===== src/rtl/spi_peripheral.sv =====
// spi_peripheral: slave-side endpoint for 16-bit, mode-0 (CPOL=0, CPHA=0),
// MSB-first SPI frames. The SPI pins are asynchronous to clk and are
// oversampled through synchronizers. The block shifts a buffered word out on
// miso while it assembles the received word.
//
// Ports:
//   clk, reset          fabric clock and synchronous active-high reset
//   sclk, cs, mosi      asynchronous SPI pins from the master (cs active-low)
//   miso                slave data, 0 whenever no frame is active
//   data_to_tx, tx_load single-cycle strobe that writes the TX buffer
//   tx_ready            TX buffer empty, a load is accepted
//   data_rx, rx_done    last complete received word and its one-cycle pulse
//   frame_error         one-cycle pulse when cs rises mid-frame
//   busy                a frame is in progress
module spi_peripheral #(
  parameter int WORD_BITS   = 16,
  parameter int SYNC_STAGES = 2
) (
  input  logic                 clk,
  input  logic                 reset,
  input  logic                 sclk,
  input  logic                 cs,
  input  logic                 mosi,
  output logic                 miso,
  input  logic [WORD_BITS-1:0] data_to_tx,
  input  logic                 tx_load,
  output logic                 tx_ready,
  output logic [WORD_BITS-1:0] data_rx,
  output logic                 rx_done,
  output logic                 frame_error,
  output logic                 busy
);

  localparam int CNT_W = $clog2(WORD_BITS) + 1;

  typedef enum logic [1:0] {SYNC_WAIT, IDLE, ACTIVE, TAIL} state_t;

  logic [SYNC_STAGES-1:0] sclk_sync_q, cs_sync_q, mosi_sync_q;
  logic                   sclk_prev_q, cs_prev_q;
  logic                   sclk_rise_q, sclk_fall_q, cs_rise_q, cs_fall_q;
  logic                   sclk_s, cs_s, mosi_s;

  state_t                 state_q;
  logic [WORD_BITS-1:0]   tx_buf_q, tx_sh_q, rx_sh_q, data_rx_q;
  logic                   tx_ready_q, miso_q, done_pend_q, rx_done_q, frame_error_q;
  logic [CNT_W-1:0]       bit_cnt_q;

  logic                   frame_start;
  logic [WORD_BITS-1:0]   tx_word, rx_next;

  assign sclk_s = sclk_sync_q[SYNC_STAGES-1];
  assign cs_s   = cs_sync_q[SYNC_STAGES-1];
  assign mosi_s = mosi_sync_q[SYNC_STAGES-1];

  // An empty buffer at frame start sends an all-zero word.
  assign frame_start = (state_q == IDLE) && cs_fall_q;
  assign tx_word     = tx_ready_q ? '0 : tx_buf_q;
  assign rx_next     = {rx_sh_q[WORD_BITS-2:0], mosi_s};

  always_ff @(posedge clk) begin
    if (reset) begin
      // cs synchronizer clears to 0 so a real high cs must be seen before
      // the first frame; a frame already running at the pins is never joined.
      sclk_sync_q   <= '0;
      cs_sync_q     <= '0;
      mosi_sync_q   <= '0;
      sclk_prev_q   <= 1'b0;
      cs_prev_q     <= 1'b0;
      sclk_rise_q   <= 1'b0;
      sclk_fall_q   <= 1'b0;
      cs_rise_q     <= 1'b0;
      cs_fall_q     <= 1'b0;
      state_q       <= SYNC_WAIT;
      tx_buf_q      <= '0;
      tx_ready_q    <= 1'b1;
      tx_sh_q       <= '0;
      rx_sh_q       <= '0;
      bit_cnt_q     <= '0;
      miso_q        <= 1'b0;
      data_rx_q     <= '0;
      done_pend_q   <= 1'b0;
      rx_done_q     <= 1'b0;
      frame_error_q <= 1'b0;
    end else begin
      // Synchronizers, then registered edge events (sync XOR delayed copy).
      sclk_sync_q <= {sclk_sync_q[SYNC_STAGES-2:0], sclk};
      cs_sync_q   <= {cs_sync_q[SYNC_STAGES-2:0], cs};
      mosi_sync_q <= {mosi_sync_q[SYNC_STAGES-2:0], mosi};
      sclk_prev_q <= sclk_s;
      cs_prev_q   <= cs_s;
      sclk_rise_q <= (sclk_s ^ sclk_prev_q) & sclk_s;
      sclk_fall_q <= (sclk_s ^ sclk_prev_q) & ~sclk_s;
      cs_rise_q   <= (cs_s ^ cs_prev_q) & cs_s;
      cs_fall_q   <= (cs_s ^ cs_prev_q) & ~cs_s;

      rx_done_q     <= done_pend_q;
      done_pend_q   <= 1'b0;
      frame_error_q <= 1'b0;

      // A load on the frame-start cycle wins: the word stays buffered for the
      // next frame while the current frame takes the (empty) buffer.
      if (tx_load && tx_ready_q) begin
        tx_buf_q   <= data_to_tx;
        tx_ready_q <= 1'b0;
      end else if (frame_start) begin
        tx_ready_q <= 1'b1;
      end

      case (state_q)
        SYNC_WAIT: begin
          miso_q <= 1'b0;
          if (cs_s) state_q <= IDLE;
        end
        IDLE: begin
          miso_q <= 1'b0;
          if (cs_fall_q) begin
            tx_sh_q   <= tx_word;
            miso_q    <= tx_word[WORD_BITS-1];
            rx_sh_q   <= '0;
            bit_cnt_q <= '0;
            state_q   <= ACTIVE;
          end
        end
        ACTIVE: begin
          if (cs_rise_q) begin
            frame_error_q <= 1'b1;
            miso_q        <= 1'b0;
            state_q       <= IDLE;
          end else if (sclk_rise_q) begin
            rx_sh_q   <= rx_next;
            bit_cnt_q <= bit_cnt_q + CNT_W'(1);
            if (bit_cnt_q == CNT_W'(WORD_BITS - 1)) begin
              data_rx_q   <= rx_next;
              done_pend_q <= 1'b1;
              state_q     <= TAIL;
            end
          end else if (sclk_fall_q) begin
            tx_sh_q <= {tx_sh_q[WORD_BITS-2:0], 1'b0};
            miso_q  <= tx_sh_q[WORD_BITS-2];
          end
        end
        TAIL: begin
          // Extra sclk pulses after the last bit are ignored.
          if (sclk_fall_q) miso_q <= 1'b0;
          if (cs_rise_q) begin
            miso_q  <= 1'b0;
            state_q <= IDLE;
          end
        end
        default: state_q <= SYNC_WAIT;
      endcase
    end
  end

  assign miso        = miso_q;
  assign tx_ready    = tx_ready_q;
  assign data_rx     = data_rx_q;
  assign rx_done     = rx_done_q;
  assign frame_error = frame_error_q;
  assign busy        = (state_q == ACTIVE) || (state_q == TAIL);

endmodule


===== config.mk =====
export PLATFORM = asap7
export DESIGN_NAME = spi_peripheral
export DESIGN_NICKNAME = d
export VERILOG_FILES = /design/src/rtl/spi_peripheral.sv
export SDC_FILE = /design/constraint.sdc
export NUM_CORES = 1
export LEC_CHECK = 0
export BUFFER_PORTS_ARGS = -buffer_cell BUFx2_ASAP7_75t_R
export CAP_MARGIN = 20
export CORE_UTILIZATION = 53
export CORNER = TC
export DETAILED_ROUTE_END_ITERATION = 16
export GPL_TIMING_DRIVEN = 0
export PLACE_DENSITY = 0.87
export SETUP_SLACK_MARGIN = 20.0
export SYNTH_ARGS = -nofsm -noshare
export SYNTH_HDL_FRONTEND = slang
export SYNTH_SLANG_ARGS = --single-unit

===== constraint.sdc =====
# times in ps, capacitances in fF
create_clock -name clk -period 220 [get_ports clk]
set_input_delay 66 -clock clk [delete_from_list [all_inputs] [get_ports clk]]
set_output_delay 66 -clock clk [all_outputs]
set_load 0.5 [all_outputs]

Word-level counts from Yosys, hierarchy flattened --
Index checks and enable logic that the tools add are counted.
Cells by class: equality and inequality tests 16, add/sub/neg operators 1, bitwise gates (word level) 11, reduce and logical (&&, ||, !) cells 13, mux-type cells 32
Operator list (count):
- $mux 15 | 7
- $pmux 15 s2 | 2
- $mux 16 | 1
- $mux 5 | 3
- $ne 3x3->1 const B | 5
- $ne 2x2->1 const B | 7
- $mux 2 | 6
- $mux 1 | 10
- $pmux 5 s2 | 1
- $reduce_and 5->1 | 2
- $pmux 2 s4 | 1
- $reduce_and 4->1 | 2
- $add 5x1->5 const B | 1
- $eq 5x4->1 const B | 1
- $not 1->1 | 5
- $and 1x1->1 | 4
- $eq 2x2->1 const B | 2
- $pmux 1 s4 | 1
- $reduce_bool 2->1 | 2
- $reduce_or 4->1 | 1
- $reduce_and 3->1 | 1
- $eq 2x1->1 const B | 1
- $logic_and 1x1->1 | 2
- $logic_not 2->1 | 1
- other kinds (3) | 4
Word-level totals: bits in registers 86, output and inout bits 21, word-level logic and storage cells 93, input port bits 22

Logic depth before layout (Yosys ltp) --
Gate-level depths: netlist (run 1).
depth in word-level cells 5, depth in mapped cells 7, mapped depth without buffers 4

Least setup slack after synthesis (run 1) --
Ideal clock, no wire load.
path kind register -> register, from register state_q[1], to register rx_sh_q[6], setup time 17.9 ps, cell stages (with the launch flop) 7, path buffers 2, setup slack -19.3 ps, arrival time 221.3 ps, required time 202.1 ps, cells stage by stage DFFHQNx1 INVx3 AND4x2 BUFx6f BUFx6f AND4x1 OA21x2
On the way: cells in the longest elaborated chain, start to end 3, elaborated cells on any way between the ends 8, those cells by class 5 x eq/ne; 1 x mux; 2 x reduce/logical
Ends and longest elaborated chain:
- start, declared | RTL line 43 | state_t state_q;
- start signal, assigned | RTL line 73 | state_q <= SYNC_WAIT;
- start signal, assigned | RTL line 112 | if (cs_s) state_q <= IDLE;
- start signal, assigned | RTL line 121 | state_q <= ACTIVE;
- $eq 2x2->1 or $eq 2x1->1 (tied branches) | RTL line 109 | case (state_q)
- $ne 2x2->1 (no source line) or $reduce_bool 2->1 (tied branches)
- $reduce_and 4->1 (no source line)
- end signal, assigned | RTL line 130 | rx_sh_q <= rx_next;
- end, declared | RTL line 44 | logic [WORD_BITS-1:0] tx_buf_q, tx_sh_q, rx_sh_q, data_rx_q;
Several ways; a longest one is shown, not always the timed one. A chain may end at the register's enable or synchronous reset.

Worst setup path after layout (run 1) --
from register tx_ready_q, in the netlist tx_ready, to output tx_ready
RTL lines:
- start, declared | RTL line 45 | logic tx_ready_q, miso_q, done_pend_q, rx_done_q, frame_error_q;
- start signal, assigned | RTL line 75 | tx_ready_q <= 1'b1;
- start signal, assigned | RTL line 104 | tx_ready_q <= 1'b0;
- start signal, assigned | RTL line 106 | tx_ready_q <= 1'b1;
- end, declared | RTL line 27 | output logic tx_ready,
No word-level cell between the ends.

==> results of run 1 <==
## power groups by stage
stage,combinational [mW],clock (mW),sequential [mW]
finish,0.0808,0.290,0.475
global route,0.0836,0.305,0.476
CTS,0.0725,0.287,0.475
detailed placement,0.0661,0,0.497
global placement,0.0648,0,0.496
floorplan,0.0515,0,0.496
## flip-flops by register name (all words and copies together), names as in the netlist
register	cells
data_rx	16
rx_sh_q	15
tx_sh_q	15
cs_rise_q	1
rx_done	1
sclk_sync_q	2
miso	1
mosi_sync_q	2
state_q	2
done_pend_q	1
cs_sync_q	2
bit_cnt_q	5
cs_prev_q	1
sclk_rise_q	1
cs_fall_q	1
sclk_prev_q	1
frame_error	1
tx_buf_q	16
sclk_fall_q	1
tx_ready	1
## cell type report
type / count / area, sq um
inverters: 77 / 3.51
repair buffers: 105 / 10.4
multi-input cells: 232 / 24.2
well taps: 74 / 2.16
clock inverters: 3 / 0.262
clock buffers: 13 / 1.49
fillers: 410 / 29.9
flip-flops and latches: 86 / 25.1
plain buffers: 36 / 4.43
## path summary, 6_finish.rpt
kind | from | endpoint | cells after the start
setup reg to reg | state_q[1] | rx_sh_q[6] | 7
setup / recovery | tx_ready | tx_ready | 3
hold reg to reg | mosi_sync_q[0] | mosi_sync_q[1] | 1
hold / removal | cs | cs_sync_q[0] | 2
## placed cells by master, fill, tap and decap left out, types with 2 or more instances in the layout
master                synthesis  final
DFFHQNx1_ASAP7_75t_R         86     85
INVx1_ASAP7_75t_R            74     73
OA211x2_ASAP7_75t_R          63     63
BUFx3_ASAP7_75t_R             5     59
AO21x1_ASAP7_75t_R           51     51
BUFx2_ASAP7_75t_R            26     45
BUFx6f_ASAP7_75t_R            5     40
AND3x1_ASAP7_75t_R           23     23
OA21x2_ASAP7_75t_R           18     18
AND4x1_ASAP7_75t_R           17     17
OR3x1_ASAP7_75t_R            16     16
NOR2x1_ASAP7_75t_R           10      9
AND2x2_ASAP7_75t_R            7      5
INVx3_ASAP7_75t_R             2      4
OR4x1_ASAP7_75t_R             4      4
NAND2x1_ASAP7_75t_R           7      4
BUFx4f_ASAP7_75t_R            0      4
AND2x4_ASAP7_75t_R            1      3
AND5x2_ASAP7_75t_R            1      3
OAI21x1_ASAP7_75t_R           3      3
NAND2x2_ASAP7_75t_R           0      3
BUFx12f_ASAP7_75t_R           0      3
NOR2x2_ASAP7_75t_R            1      2
INVx6_ASAP7_75t_R             0      2
## stage by stage
| stage | utilization (%) | instance area, sq um | total power, mW | TNS (ps) | instances |
|---|---|---|---|---|---|
| 2_1_floorplan | - | 55.6 | 0.547 | -420 | 431 |
| 3_3_place_gp | 60.0 | 60.8 | 0.561 | -971 | 547 |
| 3_5_place_dp | 60.0 | 60.8 | 0.563 | -1076 | 547 |
| 4_1_cts | 68.4 | 69.4 | 0.835 | -1393 | 607 |
| 5_1_grt | 70.5 | 71.5 | 0.864 | -2186 | 626 |
| 6_report | 70.5 | 71.5 | 0.846 | -1760 | 626 |
## metal layers
metal	wire, microns	up-vias	track usage, %	share of wire, %
M7	0	-	0	0
M6	0	0	0	0
M5	48	0	3.15	3.6
M4	160	57	2.97	12
M3	667	418	21.9	51
M2	442	2381	23.5	34
M1	-	1719	-	-
## logic make-up (layout without fill, tap and decap cells)
group / after synthesis / count (layout)
flip-flops: 86 / 86
buffers and inverters: 113 / 234
AND/OR/NAND/NOR: 93 / 93
AO/OA/AOI/OAI: 139 / 139
## what timing repair did
action / 4_1_cts / 5_1_grt
endpoints found under the setup margin: 86 / 92
cloned: 7 / 2
pin swaps: 28 / 20
hold buffers: 0 / 1
setup buffers: 37 / 16
gates resized for setup: 79 / 13
hold endpoints to repair: 0 / 1
==> impl_metrics.sql, run 1 <==
INSERT INTO impl_metrics (metric_group, metric, value, unit) VALUES
('yosys', 'syn-num-nets', '453', ''),
('floorplan', 'io_pins', '43', ''),
('clocking', 'cts_tree', 'done', ''),
('clocking', 'clock_sinks', '86', ''),
('floorplan', 'die_width', '12.2', 'microns'),
('sta', 'final.setup_skew', '7.06', 'ps'),
('sta', 'rsz_0062_raised_after_global_routing', 'yes', ''),
('global_route', 'first_global_vias', '4149', ''),
('yosys', 'async_reset_ff_share', '0', '%'),
('pwr', 'p_per_area', '11800', 'mW/mm^2'),
('worst_setup_path', 'arrival', '195', 'ps'),
('run', 'drv.max_cap_violation_count', '0', ''),
('detailed_routing', 'drt_pre_antenna_iters', '4', ''),
('floorplan', 'core_area', '101', 'sq um'),
('worst_setup_path', 'critical_path.most_common_cell', 'BUFx6f_ASAP7_75t_R', ''),
('pwr', 'p_clk_share', '34.2', '%'),
('yosys', 'simple_gate_share_of_the_synthesized_area', '16.3', '%'),
('yosys', 'post_synth_xor_area_fraction', '0', '%'),
('run_status', 'outcome', 'finished with violations', ''),
('yosys', 'ys.warnings.count', '1', ''),
('sta', 'finalWorstSetupSlack', '-41.0', 'ps'),
('yosys', 'yosysSeqAreaShare', '45.6', '%'),
('sta', 'clock.fmax', '3.83', 'GHz'),
('worst_setup_path', 'type_of_element_capturing_the_critical_path', 'primary output', ''),
('worst_setup_path', 'required', '154', 'ps'),
('yosys', 'dominant_combinational_cell_family_by_area_after_synthesis', 'compound AO/OA/AOI/OAI gates', ''),
('global_route', 'all_layer_gr_usage', '10.6', '%'),
('detailed_routing', 'initialDrtViolationCount', '137', ''),
('yosys', 'syn_inst', '431', ''),
('sta', 'setup_viol_count_final', '72', ''),
('yosys', 'ys_top_cells_by_count', 'DFFHQNx1_ASAP7_75t_R, INVx1_ASAP7_75t_R, OA211x2_ASAP7_75t_R', ''),
('place', 'setup_slack_at_placement', '-36.6', 'ps'),
('floorplan', 'die-area', '149', 'sq um'),
('sta', 'final_hold_viol_count', '0', ''),
('place', 'portBuffers', '42', ''),
('worst_setup_path', 'critical_path.startpoint_type', 'register', ''),
('global_route', 'remaining_global_route_overflow', '0', ''),
('clocking', 'clockRootBuffer', 'BUFx2_ASAP7_75t_R', ''),
('yosys', 'synth_top_flop_cell', 'DFFHQNx1_ASAP7_75t_R', ''),
('clocking', 'clock_latency', '69', 'ps'),
('sta', 'slew_headroom', '80.9', '%'),
('sta', 'timing.hold.ws', '7.00', 'ps'),
('worst_setup_path', 'critPathTopFamily', 'flip-flops', ''),
('pwr', 'power_switching', '208', 'uW'),
('run_status', 'violations', 'negative setup slack', ''),
('detailed_routing', 'vias_after_detailed_routing', '4575', ''),
('sta', 'tightest_slew', '61.0', 'ps'),
('floorplan', 'die_height', '12.2', 'microns'),
('worst_setup_path', 'setup.worst_path.class', 'reg2out', ''),
('worst_setup_path', 'worstPathBufferInverterCount', '3', ''),
('layout', 'final_layout_size_suffix_gt1_share', '47.6', '%'),
('clocking', 'cts_inserted_buffers', '9', ''),
('pwr', 'maximum_ir_drop_on_the_vdd_rail', '4960', 'uV'),
('worst_setup_path', 'slowest_stage', 'DFFHQNx2_ASAP7_75t_R', ''),
('pwr', 'seqPwrFrac', '56.2', '%'),
('worst_setup_path', 'reg2reg_slack', '-41', 'ps'),
('sta', 'final.min_clock_period', '261', 'ps'),
('clocking', 'h_tree_lvls', '3', ''),
('yosys', 'yosys.cell_count.top_type', 'DFFHQNx1_ASAP7_75t_R', ''),
('yosys', 'yosysTopAreaCellShare', '45.6', '%'),
('pwr', 'power.combinational.fraction', '9.6', '%'),
('yosys', 'syn_area_per_cell', '0.128', 'sq um'),
('pwr', 'static-leakage-power', '86.5', 'nW'),
('layout', 'layout-area-overhead-vs-synth', '29.8', '%'),
('floorplan', 'start_util', '54.3', '%'),
('clocking', 'cts_max_path_buffers', '2', ''),
('yosys', 'number_of_flip_flops_and_latches_in_the_synthesized_netlist', '86', ''),
('floorplan', 'rows', '37', ''),
('detailed_routing', 'drc', '0', ''),
('detailed_routing', 'per_cell_routed_wire_length', '2.11', 'microns'),
('global_route', 'grt_max_degree', '15', '');
Note: power is estimated with default switching activity, not from simulation.
==> inputs of run 2 (changes only) <==
Settings changed: GPL_TIMING_DRIVEN 0 to not set, SKIP_CTS_REPAIR_TIMING set to 1.
==> impl_metrics.sql, run 2 (synthesis results as in run 1) <==
INSERT INTO impl_metrics (metric_group, metric, value, unit) VALUES
('run_status', 'outcome', 'finished with violations', ''),
('run_status', 'violations', 'negative setup slack', ''),
('min_path', 'min_path_type', 'in2reg', ''),
('floorplan', 'start_util', '54.3', '%'),
('layout', 'final_layout_size_suffix_gt1_share', '44.6', '%'),
('worst_setup_path', 'worst_path_largest_cell_delay', '68', 'ps'),
('detailed_routing', 'vias_after_detailed_routing', '4183', ''),
('clocking', 'clockRootBuffer', 'BUFx2_ASAP7_75t_R', ''),
('floorplan', 'rows', '37', ''),
('clocking', 'cts_tree', 'done', ''),
('worst_setup_path', 'crit_chain', 'INVx3 -> BUFx3 -> AND4x2 -> BUFx6f -> AND5x1 -> AO22x2', ''),
('pwr', 'p_per_area', '11700', 'mW/mm^2'),
('min_path', 'worstHoldEndpoint', 'mosi_sync_q[0]', ''),
('sta', 'finalWorstSetupSlack', '-47.4', 'ps'),
('floorplan', 'core_area', '101', 'sq um'),
('layout', 'filler_cell_count', '441', ''),
('place', 'half_perimeter_wire_length_after_placement', '679', 'microns'),
('sta', 'slew_headroom', '80.5', '%'),
('detailed_routing', 'per_cell_routed_wire_length', '1.80', 'microns'),
('worst_setup_path', 'critPathTopFamily', 'simple AND/OR/NAND/NOR gates', ''),
('worst_setup_path', 'slowest_stage', 'DFFHQNx1_ASAP7_75t_R', ''),
('layout', 'nNetsFinal', '543', ''),
('sta', 'final_max_slew_viol_count', '0', ''),
('worst_setup_path', 'path_max_fanout', '6', ''),
('place', 'finalWeightedCongestion', '0.565', ''),
('sta', 'timing.hold.ws', '8.92', 'ps'),
('min_path', 'timing.hold.worst_path_depth', '2', ''),
('global_route', 'grt_max_degree', '39', ''),
('global_route', 'remaining_global_route_overflow', '0', ''),
('sta', 'final.min_clock_period', '267', 'ps'),
('global_route', 'all_layer_gr_usage', '7.98', '%'),
('layout', 'layout-area-overhead-vs-synth', '21.6', '%'),
('layout', 'most-common-layout-cells', 'DFFHQNx1_ASAP7_75t_R, INVx1_ASAP7_75t_R, BUFx3_ASAP7_75t_R', ''),
('pwr', 'power_switching', '192', 'uW'),
('detailed_routing', 'wirelength', '1080', 'microns'),
('sta', 'tightest_slew', '62.5', 'ps'),
('pwr', 'seqPwrFrac', '60.8', '%'),
('clocking', 'clock_latency', '67', 'ps'),
('sta', 'rsz_0062_raised_after_global_routing', 'yes', ''),
('floorplan', 'io_pins', '43', ''),
('pwr', 'p_clk_share', '30.1', '%'),
('clocking', 'cts_inserted_buffers', '9', ''),
('clocking', 'clock_sinks', '86', ''),
('place', 'portBuffers', '42', ''),
('layout', 'postLayoutCellArea', '66.9', 'sq um'),
('sta', 'final.setup_skew', '6.38', 'ps'),
('place', 'place.detailed.instances', '547', ''),
('pwr', 'static-leakage-power', '75.6', 'nW'),
('sta', 'setup_viol_count_final', '72', ''),
('detailed_routing', 'initialDrtViolationCount', '135', ''),
('clocking', 'cts.reportedPaths.clkPinSlew', '41', 'ps'),
('pwr', 'share_of_total_power_consumed_by_net_switching', '24.5', '%'),
('floorplan', 'die_height', '12.2', 'microns'),
('pwr', 'cellInternalPower', '589', 'uW'),
('clocking', 'h_tree_lvls', '3', ''),
('detailed_routing', 'final_antenna_net_count', '0', ''),
('detailed_routing', 'vias_per_cell', '6.98', ''),
('pwr', 'maximum_ir_drop_on_the_vdd_rail', '3950', 'uV'),
('place', 'placedInstanceArea', '61.0', 'sq um'),
('layout', 'multiInputGateArea', '24.4', 'sq um'),
('worst_setup_path', 'worstPathBufferInverterCount', '3', ''),
('clocking', 'cts_max_path_buffers', '2', ''),
('layout', 'seqCellArea', '25.1', 'sq um'),
('sta', 'totalNegativeSetupSlack', '-1710', 'ps'),
('worst_setup_path', 'rr_worst_depth', '6', ''),
('worst_setup_path', 'critical_path.startpoint_type', 'register', ''),
('layout', 'layout_commonest_cell', 'DFFHQNx1_ASAP7_75t_R', ''),
('min_path', 'hold_path_start', 'mosi', ''),
('sta', 'timing.final.crit_share', '122', '%'),
('worst_setup_path', 'reg2reg_slack', '-47', 'ps'),
('global_route', 'first_global_vias', '3702', ''),
('worst_setup_path', 'required', '276', 'ps'),
('worst_setup_path', 'arrival', '323', 'ps'),
('sta', 'final_hold_viol_count', '0', ''),
('sta', 'clock.fmax', '3.74', 'GHz'),
('worst_setup_path', 'type_of_element_capturing_the_critical_path', 'register', ''),
('pwr', 'power.combinational.fraction', '9.1', '%'),
('global_route', 'grt_first_pass_wirelength', '1590', 'microns'),
('layout', 'layoutNonFillerInstCount', '599', ''),
('layout', 'final_design_utilization', '66.0', '%'),
('worst_setup_path', 'setup.worst_path.class', 'reg2reg', ''),
('run', 'drv.max_cap_violation_count', '0', ''),
('worst_setup_path', 'crit-reg2reg-capture', 'bit_cnt_q[3]', ''),
('floorplan', 'die-area', '149', 'sq um'),
('floorplan', 'die_width', '12.2', 'microns'),
('layout', 'number_of_antenna_diodes', '0', ''),
('detailed_routing', 'drc', '0', ''),
('worst_setup_path', 'r2r-start', 'state_q[1]', ''),
('detailed_routing', 'drt_pre_antenna_iters', '3', '');
-- run 2: changes by cell type in the layout (fill, tap and decap cells not counted), moves of 2 or more --
cell and delta:
BUFx6f_ASAP7_75t_R -27, BUFx2_ASAP7_75t_R -11, BUFx3_ASAP7_75t_R +10, AND2x2_ASAP7_75t_R +2
AND5x1_ASAP7_75t_R +2, AND5x2_ASAP7_75t_R -2, BUFx12f_ASAP7_75t_R -2
-- run 2: power groups by stage --
stage	Sequential, mW	Clock (mW)	Combinational, mW
2_1_floorplan	0.496	0	0.0515
3_3_place_gp	0.496	0	0.0646
3_5_place_dp	0.496	0	0.0658
4_1_cts	0.475	0.234	0.0661
5_1_grt	0.475	0.249	0.0738
6_report	0.475	0.235	0.0708
-- run 2: final cells by class --
class | instances | area share (%)
flip-flops and latches | 86 | 37.5
multi-input cells | 236 | 36.5
repair buffers | 111 | 15.6
inverters | 77 | 5.23
well taps | 74 | 3.22
clock buffers | 13 | 1.68
clock inverters | 2 | 0.283
-- run 2: routing by layer --
| metal | routed length [microns] | track usage (%) | up-vias |
|---|---|---|---|
| M7 | 0 | 0 | - |
| M6 | 0 | 0 | 0 |
| M5 | 32 | 2.87 | 0 |
| M4 | 119 | 2.38 | 33 |
| M3 | 534 | 15.8 | 296 |
| M2 | 390 | 18.0 | 2184 |
| M1 | - | - | 1670 |
-- run 2: per-stage QoR --
step	total power, mW	setup slack [ps]
6_report	0.781	-47.4
2_1_floorplan	0.547	-17.5
3_3_place_gp	0.560	-19.4
5_1_grt	0.799	-50.9
3_5_place_dp	0.562	-21.8
4_1_cts	0.775	-65.9
-- run 2: worst max path at each step --
stage / slack [ps] / start / cells past startpoint / to
2_1_floorplan: -17 / state_q[1] / 6 / rx_sh_q[6]
3_3_place_gp: -19 / state_q[1] / 5 / data_rx[2]
3_5_place_dp: -22 / state_q[1] / 5 / data_rx[6]
4_1_cts: -66 / state_q[1] / 3 / busy
5_1_grt: -51 / state_q[1] / 6 / bit_cnt_q[3]
6_report: -47 / state_q[1] / 6 / bit_cnt_q[3]
==> inputs of run 3 (changes only) <==
--- a/constraint.sdc
+++ b/constraint.sdc
@@ -4,2 +4,2 @@
 set_output_delay 66 -clock clk [all_outputs]
-set_load 0.5 [all_outputs]
+set_load 1 [all_outputs]
==> impl_metrics.sql, run 3 (synthesis results as in run 1) <==
INSERT INTO impl_metrics (metric_group, metric, value, unit) VALUES
('run_status', 'outcome', 'finished with violations', ''),
('run_status', 'violations', 'negative setup slack', ''),
('floorplan', 'start_util', '54.3', '%'),
('layout', 'layout_commonest_cell', 'DFFHQNx1_ASAP7_75t_R', ''),
('detailed_routing', 'wirelength', '1110', 'microns'),
('pwr', 'p_per_area', '11700', 'mW/mm^2'),
('sta', 'timing.final.crit_share', '124', '%'),
('worst_setup_path', 'setup.worst_path.class', 'reg2reg', ''),
('detailed_routing', 'drc', '0', ''),
('clocking', 'clockRootBuffer', 'BUFx2_ASAP7_75t_R', ''),
('sta', 'final.setup_skew', '7.61', 'ps'),
('place', 'finalWeightedCongestion', '0.562', ''),
('clocking', 'clock_sinks', '86', ''),
('sta', 'tightest_slew', '62.9', 'ps'),
('global_route', 'grt_max_degree', '36', ''),
('sta', 'finalWorstSetupSlack', '-51.8', 'ps'),
('layout', 'most-common-layout-cells', 'DFFHQNx1_ASAP7_75t_R, INVx1_ASAP7_75t_R, BUFx3_ASAP7_75t_R', ''),
('global_route', 'all_layer_gr_usage', '7.86', '%'),
('global_route', 'remaining_global_route_overflow', '0', ''),
('place', 'half_perimeter_wire_length_after_placement', '668', 'microns'),
('layout', 'nNetsFinal', '548', ''),
('sta', 'setup_viol_count_final', '72', ''),
('global_route', 'grt_first_pass_wirelength', '1570', 'microns'),
('worst_setup_path', 'required', '277', 'ps'),
('sta', 'slew_headroom', '80.4', '%'),
('detailed_routing', 'final_antenna_net_count', '0', ''),
('worst_setup_path', 'reg2reg_slack', '-52', 'ps'),
('detailed_routing', 'initialDrtViolationCount', '143', ''),
('worst_setup_path', 'path_max_fanout', '7', ''),
('clocking', 'h_tree_lvls', '3', ''),
('floorplan', 'die_height', '12.2', 'microns'),
('worst_setup_path', 'arrival', '329', 'ps'),
('detailed_routing', 'drt_pre_antenna_iters', '4', ''),
('sta', 'rsz_0062_raised_after_global_routing', 'yes', ''),
('run', 'drv.max_cap_violation_count', '0', ''),
('detailed_routing', 'vias_per_cell', '7.07', ''),
('clocking', 'cts.reportedPaths.clkPinSlew', '42', 'ps'),
('sta', 'final_hold_viol_count', '0', ''),
('layout', 'final_design_utilization', '67.1', '%'),
('worst_setup_path', 'critical_path.startpoint_type', 'register', ''),
('floorplan', 'core_area', '101', 'sq um'),
('layout', 'layout-area-overhead-vs-synth', '23.6', '%'),
('clocking', 'cts_inserted_buffers', '9', ''),
('sta', 'final.min_clock_period', '272', 'ps'),
('floorplan', 'die_width', '12.2', 'microns'),
('layout', 'final_layout_size_suffix_gt1_share', '45.2', '%'),
('floorplan', 'rows', '37', ''),
('sta', 'clock.fmax', '3.68', 'GHz'),
('pwr', 'static-leakage-power', '77.5', 'nW'),
('min_path', 'min_path_type', 'in2reg', ''),
('clocking', 'clock_latency', '69', 'ps'),
('clocking', 'cts_max_path_buffers', '2', ''),
('sta', 'timing.hold.ws', '9.02', 'ps'),
('detailed_routing', 'per_cell_routed_wire_length', '1.83', 'microns'),
('detailed_routing', 'vias_after_detailed_routing', '4278', ''),
('layout', 'number_of_antenna_diodes', '0', ''),
('floorplan', 'io_pins', '43', ''),
('worst_setup_path', 'type_of_element_capturing_the_critical_path', 'register', ''),
('sta', 'final_max_slew_viol_count', '0', ''),
('pwr', 'maximum_ir_drop_on_the_vdd_rail', '6530', 'uV'),
('floorplan', 'die-area', '149', 'sq um'),
('place', 'portBuffers', '42', ''),
('global_route', 'first_global_vias', '3589', ''),
('clocking', 'cts_tree', 'done', '');
run 3: cell types whose count changed in the layout (fill, tap and decap cells not counted):
cell / before / now
AND2x2_ASAP7_75t_R: 7 / 6
BUFx2_ASAP7_75t_R: 34 / 33
BUFx6f_ASAP7_75t_R: 13 / 17
INVx5_ASAP7_75t_R: 1 / 2
BUFx3_ASAP7_75t_R: 69 / 70
INVx6_ASAP7_75t_R: 1 / 0
CKINVDCx5p33_ASAP7_75t_R: 0 / 1
AND2x4_ASAP7_75t_R: 2 / 4
run 3: final timing paths:
kind	startpoint	end	cells past startpoint
setup / recovery	state_q[1]	bit_cnt_q[3]	6
hold / removal	sclk	sclk_sync_q[0]	2
setup reg to reg	state_q[1]	bit_cnt_q[3]	6
hold reg to reg	mosi_sync_q[0]	mosi_sync_q[1]	1
run 3: per-stage QoR:
step | instance area, sq um | total power [mW] | TNS, ps | cells | worst slack (ps)
2_1_floorplan | 55.6 | 0.547 | -420 | 431 | -17.5
6_report | 68.0 | 0.798 | -1734 | 605 | -51.8
3_3_place_gp | 61.1 | 0.561 | -519 | 547 | -20.4
5_1_grt | 68.0 | 0.816 | -2208 | 605 | -55.2
4_1_cts | 62.8 | 0.792 | -1066 | 563 | -69.6
3_5_place_dp | 61.1 | 0.562 | -648 | 547 | -22.9
run 3: layer usage:
metal | global-route usage (%) | wire length [microns] | vias to the layer above
M2 | 18.5 | 383 | 2225
M6 | 0 | 0 | 0
M4 | 2.35 | 140 | 32
M5 | 2.54 | 23 | 0
M3 | 15.1 | 561 | 339
M1 | - | - | 1682
M7 | 0 | 0 | -
run 3: cell type report:
cell class	count	area (sq um)
clock buffer	13	1.17
clock inverter	3	0.496
fill	469	33.4
inverter	77	3.50
multi-input combinational	237	24.6
sequential	86	25.1
tap	74	2.16
timing repair buffer	115	11.0
run 3: critical path: stages, from the launching register on:
cell                  delay, ps
DFFHQNx1_ASAP7_75t_R         69
INVx3_ASAP7_75t_R            22
BUFx3_ASAP7_75t_R            22
AND4x2_ASAP7_75t_R           53
BUFx6f_ASAP7_75t_R           28
AND5x1_ASAP7_75t_R           42
AO22x2_ASAP7_75t_R           24
run 3: report_power, final:
part	internal (mW)	switching (mW)	total (mW)
clock network	0.0892	0.161	0.251
registers	0.470	0.00434	0.475
logic	0.0378	0.0345	0.0724
